### config.mk
export PLATFORM = asap7
export DESIGN_NAME = hack_boot_ctrl
export DESIGN_NICKNAME = d
export VERILOG_FILES = /design/src/rtl/hack_boot_ctrl.sv
export SDC_FILE = /design/constraint.sdc
export NUM_CORES = 1
export LEC_CHECK = 0
export BUFFER_PORTS_ARGS = -buffer_cell BUFx2_ASAP7_75t_R
export CORE_MARGIN = 0.75
export CORE_UTILIZATION = 55
export CORNER = TC
export CTS_CLUSTER_DIAMETER = 50
export DETAILED_ROUTE_END_ITERATION = 8
export GPL_ROUTABILITY_DRIVEN = 0
export PLACE_DENSITY_LB_ADDON = 0.08
export SKIP_LAST_GASP = 1
export SYNTH_ARGS = -nofsm -noshare
export SYNTH_HDL_FRONTEND = slang
export SYNTH_SLANG_ARGS = --single-unit
### constraint.sdc
# times in ps, capacitances in fF
create_clock -name clk -period 540 [get_ports clk]
set_input_delay 81 -clock clk [delete_from_list [all_inputs] [get_ports clk]]
set_output_delay 81 -clock clk [all_outputs]
set_load 0.5 [all_outputs]
### src/rtl/hack_boot_ctrl.sv
// hack_boot_ctrl: boot sequencer for the Hack SoC.
// Holds the CPU in reset and receives a length-prefixed byte stream:
// a 16-bit word count N (high byte first), then N 16-bit words (high byte
// first). Each word is written to instruction ROM from address 0 upward,
// then the CPU is released. A new load may be requested at any time.
`timescale 1ns/1ps

module hack_boot_ctrl #(
    parameter int WORD_WIDTH        = 16,
    parameter int ROM_ADDRESS_WIDTH = 15,
    parameter int ROM_WORDS         = 32768
) (
    input  logic                         clk,
    input  logic                         reset,
    input  logic                         load_start,
    input  logic                         run,
    input  logic                         byte_valid,
    input  logic [7:0]                   byte_data,
    output logic                         byte_ready,
    output logic                         rom_we,
    output logic [ROM_ADDRESS_WIDTH-1:0] rom_addr,
    output logic [WORD_WIDTH-1:0]        rom_wdata,
    output logic                         cpu_reset,
    output logic                         busy,
    output logic                         loaded,
    output logic                         error
);

    localparam logic [3:0] S_IDLE    = 4'd0;
    localparam logic [3:0] S_LEN_HI  = 4'd1;
    localparam logic [3:0] S_LEN_LO  = 4'd2;
    localparam logic [3:0] S_DATA_HI = 4'd3;
    localparam logic [3:0] S_DATA_LO = 4'd4;
    localparam logic [3:0] S_WRITE   = 4'd5;
    localparam logic [3:0] S_RELEASE = 4'd6;
    localparam logic [3:0] S_RUN     = 4'd7;
    localparam logic [3:0] S_ERROR   = 4'd8;

    // Largest accepted word count, one bit wider than the length field so
    // that the full-depth count 0x8000 compares cleanly.
    localparam logic [16:0] MAX_WORDS = 17'(ROM_WORDS);

    logic [3:0]                   state;
    logic [7:0]                   len_hi;
    logic [15:0]                  len;
    logic [7:0]                   data_hi;
    logic [15:0]                  word_cnt;
    logic [ROM_ADDRESS_WIDTH-1:0] addr_cnt;

    logic        xfer;
    logic [15:0] len_full;

    assign xfer     = byte_valid & byte_ready;
    assign len_full = {len_hi, byte_data};

    // Outputs decoded purely from the state register: no input reaches an
    // output without passing through a flop.
    // NOTE: continuous assigns of complete expressions cannot infer latches.
    assign cpu_reset  = (state != S_RUN);
    assign rom_we     = (state == S_WRITE);
    assign byte_ready = (state == S_LEN_HI)  || (state == S_LEN_LO) ||
                        (state == S_DATA_HI) || (state == S_DATA_LO);
    assign busy       = (state == S_LEN_HI)  || (state == S_LEN_LO)  ||
                        (state == S_DATA_HI) || (state == S_DATA_LO) ||
                        (state == S_WRITE)   || (state == S_RELEASE);

    // Sequencer: load_start overrides everything, otherwise step the stream.
    // NOTE: all state here uses non-blocking assignments so every flop
    // samples the pre-edge values regardless of statement order.
    always_ff @(posedge clk or posedge reset) begin
        if (reset) begin
            state     <= S_IDLE;
            len_hi    <= '0;
            len       <= '0;
            data_hi   <= '0;
            word_cnt  <= '0;
            addr_cnt  <= '0;
            rom_addr  <= '0;
            rom_wdata <= '0;
            loaded    <= 1'b0;
            error     <= 1'b0;
        end else if (load_start) begin
            // Restart: any byte presented this cycle is deliberately dropped.
            state    <= S_LEN_HI;
            word_cnt <= '0;
            addr_cnt <= '0;
            loaded   <= 1'b0;
            error    <= 1'b0;
        end else begin
            case (state)
                S_IDLE: begin
                    if (run) begin
                        state <= S_RUN;
                    end
                end
                S_LEN_HI: begin
                    if (xfer) begin
                        len_hi <= byte_data;
                        state  <= S_LEN_LO;
                    end
                end
                S_LEN_LO: begin
                    if (xfer) begin
                        len <= len_full;
                        if ({1'b0, len_full} > MAX_WORDS) begin
                            error <= 1'b1;
                            state <= S_ERROR;
                        end else if (len_full == 16'd0) begin
                            state <= S_RELEASE;
                        end else begin
                            word_cnt <= '0;
                            addr_cnt <= '0;
                            state    <= S_DATA_HI;
                        end
                    end
                end
                S_DATA_HI: begin
                    if (xfer) begin
                        data_hi <= byte_data;
                        state   <= S_DATA_LO;
                    end
                end
                S_DATA_LO: begin
                    // Present address and word for the WRITE cycle; they hold
                    // afterwards because nothing else loads them.
                    if (xfer) begin
                        rom_addr  <= addr_cnt;
                        rom_wdata <= WORD_WIDTH'({data_hi, byte_data});
                        state     <= S_WRITE;
                    end
                end
                S_WRITE: begin
                    // The address counter may wrap after 0x7FFF; the word
                    // counter is wide enough that 0x8000 terminates the load.
                    word_cnt <= word_cnt + 16'd1;
                    addr_cnt <= addr_cnt + 1'b1;
                    if (word_cnt + 16'd1 == len) begin
                        state <= S_RELEASE;
                    end else begin
                        state <= S_DATA_HI;
                    end
                end
                S_RELEASE: begin
                    loaded <= 1'b1;
                    state  <= S_RUN;
                end
                S_RUN, S_ERROR: begin
                    state <= state;
                end
                default: begin
                    state <= S_IDLE;
                end
            endcase
        end
    end

endmodule

==> metrics.txt, run 1 <==
status=finished clean; leakage power=61.99 nW; first-pass GRT wire length=2408 um; via/cell ratio=6.999; nets=703; TritonCTS Buffers=9; Clock Path Buffers=2; DR iter-0 viols=147; CP Max Fanout=10; TNS Setup=0 ps; Final HPWL DP=1052 um; Residual DRC=0; prevailing post-synth register cell=DFFASRHQNx1; pre-CTS setup slack=123.8 ps; critical-path cell list=OR5x1 -> OR3x2 -> OR3x2 -> XNOR2x1 -> OR4x1 -> OR5x1 -> OAI21x1; initial core utilization=55.87%; Fmax=2397 MHz; Max-Cap Viols=0; largest net degree at the start of global routing=78; slew margin rel.=19.46%; top-area cell type share of the netlist area=47.65%; share of layout cells above drive strength 1=29.68%; Critical Path AT=465 ps; Root Driver=BUFx4; CTS Hold Buffers Added=0; count leader, synth=DFFASRHQNx1; Fin. Hold Viols=0; Vias=5473; post-route ant nets=0; crit path launch type=register; post-CTS setup buffers=0; Mapped Cells=559; Worst-Skew Late Latency=67 ps; fin crit share=77.25%; critical path's slowest cell=DFFASRHQNx1; total die area=183.0 sq um; io pins=50; post-synth cell types=32; Post-CTS Resized=0; Top delay family on crit path=simple AND/OR/NAND/NOR gates; Syn Area/Cell=0.1423 sq um; Seq/Total Area, Yosys=47.65%; CP Buf/Inv Count=0; Setup violations, final=0; die height=13.53 um; Synth Cell Area=79.56 sq um; Final WS setup=122.9 ps; number of global-route vias before repair=5044; Die W=13.53 um; Final Core Density=62.92%; slowest cell delay on critical path=86 ps; area of the core=142.4 sq um; ANT cells=0; asr flop ratio synth=100.0%; htree depth=3; Sink Count=100; worst reg2reg startpoint=word_cnt[1]$_DFFE_PP0P_; GRT Util Overall=10.40%; power density over the cells=8746 mW/mm^2; GR Overflow Total=0; WS Path Type=register to register; CP required=588 ps; Critical path origin=word_cnt[1]$_DFFE_PP0P_; min Tclk post-route=417.1 ps; largest cells by area after synthesis=DFFASRHQNx1 48%, OA21x2 10%, NAND2x1 6.9%; Yosys reg bits=100; power after layout=0.0007837 W; clock slew at reported path FFs=28 ps; Rows=44; Tightest Hold Check Type=primary input to register; most frequent cells after synthesis=100 x DFFASRHQNx1, 80 x OA21x2, 69 x INVx1, 63 x NAND2x1, 33 x AO21x1; min-delay src=load_start; final max-slew violation count=0; number of port buffers=49; drt first pass iters=4; Peak VDD IR=0.002027 V; area grow syn2layout=12.63%; DP Area=88.05 sq um; Post-Layout Inst Area=89.61 sq um; worst slew pin tran=257.7 ps; wire length per cell=1.908 um; TritonCTS clock tree=done; DRT Wirelength=1492 um; number of warnings issued by yosys=1; crit path capture type=register; Fin Clk Skew=5.229 ps; cell taking the most area after synthesis=DFFASRHQNx1; RSZ-0062 raised after global routing=false
-- cells by family (layout without fill, tap and decap cells) --
kind of cell           count (synthesis)  count (layout)  synth area share (%)
AND/OR/NAND/NOR                      177             177                 20.08
AO/OA/AOI/OAI                        162             162                 21.62
flip-flops                           100             100                 47.65
buffers and inverters                100             136                 6.725
XOR/XNOR                              19              19                 3.867
other                                  1             100               0.05498
-- final timing paths --
| path | end | slack, ps | depth (start not counted) |
|---|---|---|---|
| setup / recovery | state[2]$_DFFE_PP0P_ | 123 | 7 |
| hold / removal | error$_DFFE_PP0P_ | 32 | 2 |
| setup reg to reg | state[2]$_DFFE_PP0P_ | 123 | 7 |
| hold reg to reg | error$_DFFE_PP0P_ | 58 | 1 |
| max in group asynchronous | len_hi[7]$_DFFE_PP0P_ | 339 | 3 |
| min in group asynchronous | rom_wdata[8]$_DFFE_PP0P_ | 53 | 2 |
-- through the flow --
stage	hold WS, ps	cells
after floorplan	56.27	658
after global placement	58.27	767
after detailed placement	59.20	767
after CTS	30.92	782
after global routing	29.91	782
final	32.02	782
-- cell type report --
class / count / area [sq um]
fillers: 798 / 52.81
multi-input cells: 358 / 36.26
inverters: 69 / 3.047
repair buffers: 52 / 3.893
tie cells: 100 / 4.374
clock buffers: 10 / 1.123
clock inverters: 5 / 0.4374
well taps: 88 / 2.566
flip-flops and latches: 100 / 37.91
-- routing by layer --
| layer | GRT usage, % | vias up | wire length, um |
|---|---|---|---|
| M2 | 24.33 | 3090 | 568 |
| M3 | 21.47 | 314 | 768 |
| M5 | 2.811 | 0 | 35 |
| M7 | 0 | - | 0 |
| M1 | - | 2028 | - |
| M4 | 2.128 | 41 | 119 |
| M6 | 0 | 0 | 0 |
-- report_power, final --
part	leakage [nW]	total [W]	internal (W)	switching [W]
Combinational	43.6	0.000319	0.000177	0.000143
Clock	1.89	0.000118	0.0000428	0.0000748
Sequential	16.5	0.000347	0.000283	0.0000641
Total	62.0	0.000784	0.000502	0.000281
-- sequential cells by signal, indices dropped and copies added (netlist names) --
name,flops
rom_wdata,16
error,1
addr_cnt,15
len_hi,8
state,4
loaded,1
word_cnt,16
len,16
data_hi,8
rom_addr,15
-- placed cells by master, fill, tap and decap left out, types with 3 or more instances in the layout --
master / netlist / routed
AND2x2: 12 / 12
AND3x1: 20 / 20
AO21x1: 33 / 33
AO32x1: 7 / 7
AOI21x1: 11 / 11
BUFx2: 30 / 49
BUFx4: 0 / 9
DFFASRHQNx1: 100 / 100
INVx1: 69 / 68
INVx3: 0 / 3
NAND2x1: 63 / 63
NOR2x1: 13 / 13
OA211x2: 5 / 5
OA21x2: 80 / 80
OAI21x1: 18 / 18
OR2x2: 19 / 19
OR3x1: 27 / 27
OR4x1: 8 / 8
OR5x1: 9 / 9
TIEHIx1: 1 / 100
XNOR2x2: 10 / 10
XOR2x2: 7 / 7
No activity file was read; power rests on OpenSTA's default activity.
==> inputs of run 2 (changes only) <==
Clock period 540 ps to 370 ps, I/O delays scaled along.
==> run 2 against run 1 <==
Sequential share of layout area down 1.7 points. Critical path depth down 2. Register-to-register slack worse by 110 ps. Largest cell class unchanged.
==> metrics.txt, run 2 (same netlist as run 1, synthesis figures left out) <==
status=finished clean; DRT Wirelength=1519 um (+1.8%); TritonCTS Buffers=9 (unchanged); drt first pass iters=4 (unchanged); Fin Clk Skew=4.516 ps (-0.7123 ps); Worst-Skew Late Latency=67 ps (about the same); Max-Cap Viols=0 (unchanged); CP Max Fanout=9 (-1); Largest regs=len x16, rom_wdata x16, word_cnt x16; WHS Path Cells=2 (unchanged); Fmax=2781 MHz; clock slew at reported path FFs=29 ps (about the same); Final HPWL DP=1113 um (+5.8%); io pins=50 (unchanged); power density over the cells=12750 mW/mm^2 (+46%); DR iter-0 viols=163 (+11%); post-route ant nets=0 (unchanged); via/cell ratio=6.890 (-1.6%); total die area=183.0 sq um (unchanged); Residual DRC=0 (unchanged); area of the core=142.4 sq um (unchanged); Sw Share=34.80% (-1.1 points); TritonCTS clock tree=done; CP required=315 ps (-274 ps); Root Driver=BUFx4; Pint=0.0007750 W (+54%); Rows=44 (unchanged); Setup violations, final=0 (unchanged); crit path capture type=primary output; slew margin rel.=55.88% (+36 points); GRT Util Overall=10.71% (+0.31 points); area grow syn2layout=17.21%; RSZ-0062 raised after global routing=false; Tightest Hold Check Type=primary input to register; number of global-route vias before repair=5295 (+5.0%); footprint of the multi-input gates=36.26 sq um (unchanged); htree depth=3 (unchanged); Net Switching=0.0004137 W (+47%); CTS Hold Buffers Added=0 (unchanged); Sink Count=100 (unchanged); most frequent cells in the layout=100 x DFFASRHQNx1, 100 x TIEHIx1, 80 x OA21x2, 68 x INVx1, 63 x NAND2x1; Peak VDD IR=0.003069 V (+51%); Clock Path Buffers=2 (unchanged); largest net degree at the start of global routing=62 (-21%); Non-Filler Instances=818 (+4.6%); register share of total power=41.3% (-3.0 points); worst slew pin tran=141.2 ps (-116.5 ps); post-CTS setup buffers=0 (unchanged); wire length per cell=1.857 um (-2.7%); WS Path Type=register to primary output; crit path launch type=register; GR Overflow Total=0 (unchanged); number of port buffers=49 (unchanged); Worst Reg-to-Reg Cells=8 (+1); Die W=13.53 um (unchanged); Gate power share=43.0% (+2.3 points); die height=13.53 um (unchanged); Fin. Hold Viols=0 (unchanged); dpl cells=803 (+4.7%); Sequential Area=37.91 sq um (unchanged); final max-slew violation count=0 (unchanged); first-pass GRT wire length=2494 um (+3.6%); clock share of power=15.7% (+0.7 points); Vias=5636 (+3.0%); Critical Path AT=304 ps (-161 ps); ANT cells=0 (unchanged); fin crit share=97.19%; power after layout=0.001189 W (+52%); nets=739 (+5.1%); leakage power=69.31 nW (+12%); Post-CTS Resized=0 (unchanged); Layout fillers=763 (-4.4%); min Tclk post-route=359.6 ps; share of layout cells above drive strength 1=33.15% (+3.5 points); initial core utilization=55.87% (unchanged)
## run 2: changes by cell type in the layout (fill, tap and decap cells not counted)
cell,before,now
INVx4,1,0
BUFx8,0,1
BUFx2,49,50
INVx6,0,1
BUFx10,1,3
INVx3,3,2
INVx5,2,0
BUFx6f,1,4
BUFx3,2,34
## run 2: cell type report
| cell class | count | area share (%) |
|---|---|---|
| multi-input cells | 358 | 38.88 |
| well taps | 88 | 2.752 |
| clock inverters | 2 | 0.2033 |
| clock buffers | 13 | 1.689 |
| repair buffers | 88 | 7.864 |
| inverters | 69 | 3.268 |
| flip-flops and latches | 100 | 40.65 |
| tie cells | 100 | 4.690 |
## run 2: per-stage QoR
stage / utilization [%] / hold slack [ps] / setup TNS, ps / cell area (sq um) / setup slack (ps)
CTS: 65.48 / 4.795 / 0 / 93.25 / 12.37
global placement: 64.24 / 58.63 / 0 / 91.49 / 17.22
finish: 65.48 / 7.017 / 0 / 93.25 / 10.41
detailed placement: 64.24 / 59.78 / 0 / 91.49 / 10.06
global route: 65.48 / 2.197 / 0 / 93.25 / 0.9192
floorplan: - / 56.27 / -9.884 / 83.89 / -6.634
## run 2: metal layers
layer  global-route usage [%]  routed length [um]
M4                      2.527                 127
M2                      25.36                 574
M5                      3.066                  37
M3                      21.48                 779
M7                          0                   0
M6                          0                   0
## run 2: path summary, 6_finish.rpt
kind / start / to / slack (ps)
max: state[0]$_DFFE_PP0P_ / byte_ready / 10
min: load_start / error$_DFFE_PP0P_ / 7
max reg2reg: word_cnt[1]$_DFFE_PP0P_ / state[2]$_DFFE_PP0P_ / 12
min reg2reg: error$_DFFE_PP0P_ / error$_DFFE_PP0P_ / 59
max in group asynchronous: reset / len[9]$_DFFE_PP0P_ / 254
min in group asynchronous: reset / rom_wdata[9]$_DFFE_PP0P_ / 9
## run 2: power by group through the flow
stage	registers (W)	logic [W]	clock network (W)
after floorplan	0.000488	0.000401	0
after global placement	0.000498	0.000505	0
after detailed placement	0.000499	0.000509	0
after CTS	0.000490	0.000512	0.000189
after global routing	0.000497	0.000538	0.000198
final	0.000491	0.000511	0.000187
## run 2: worst max-delay path, stage by stage, from the launching register on
cell and delay (ps):
DFFASRHQNx1 92, BUFx3 41, NAND2x1 26, XNOR2x2 39, AND2x2 19, BUFx2 17
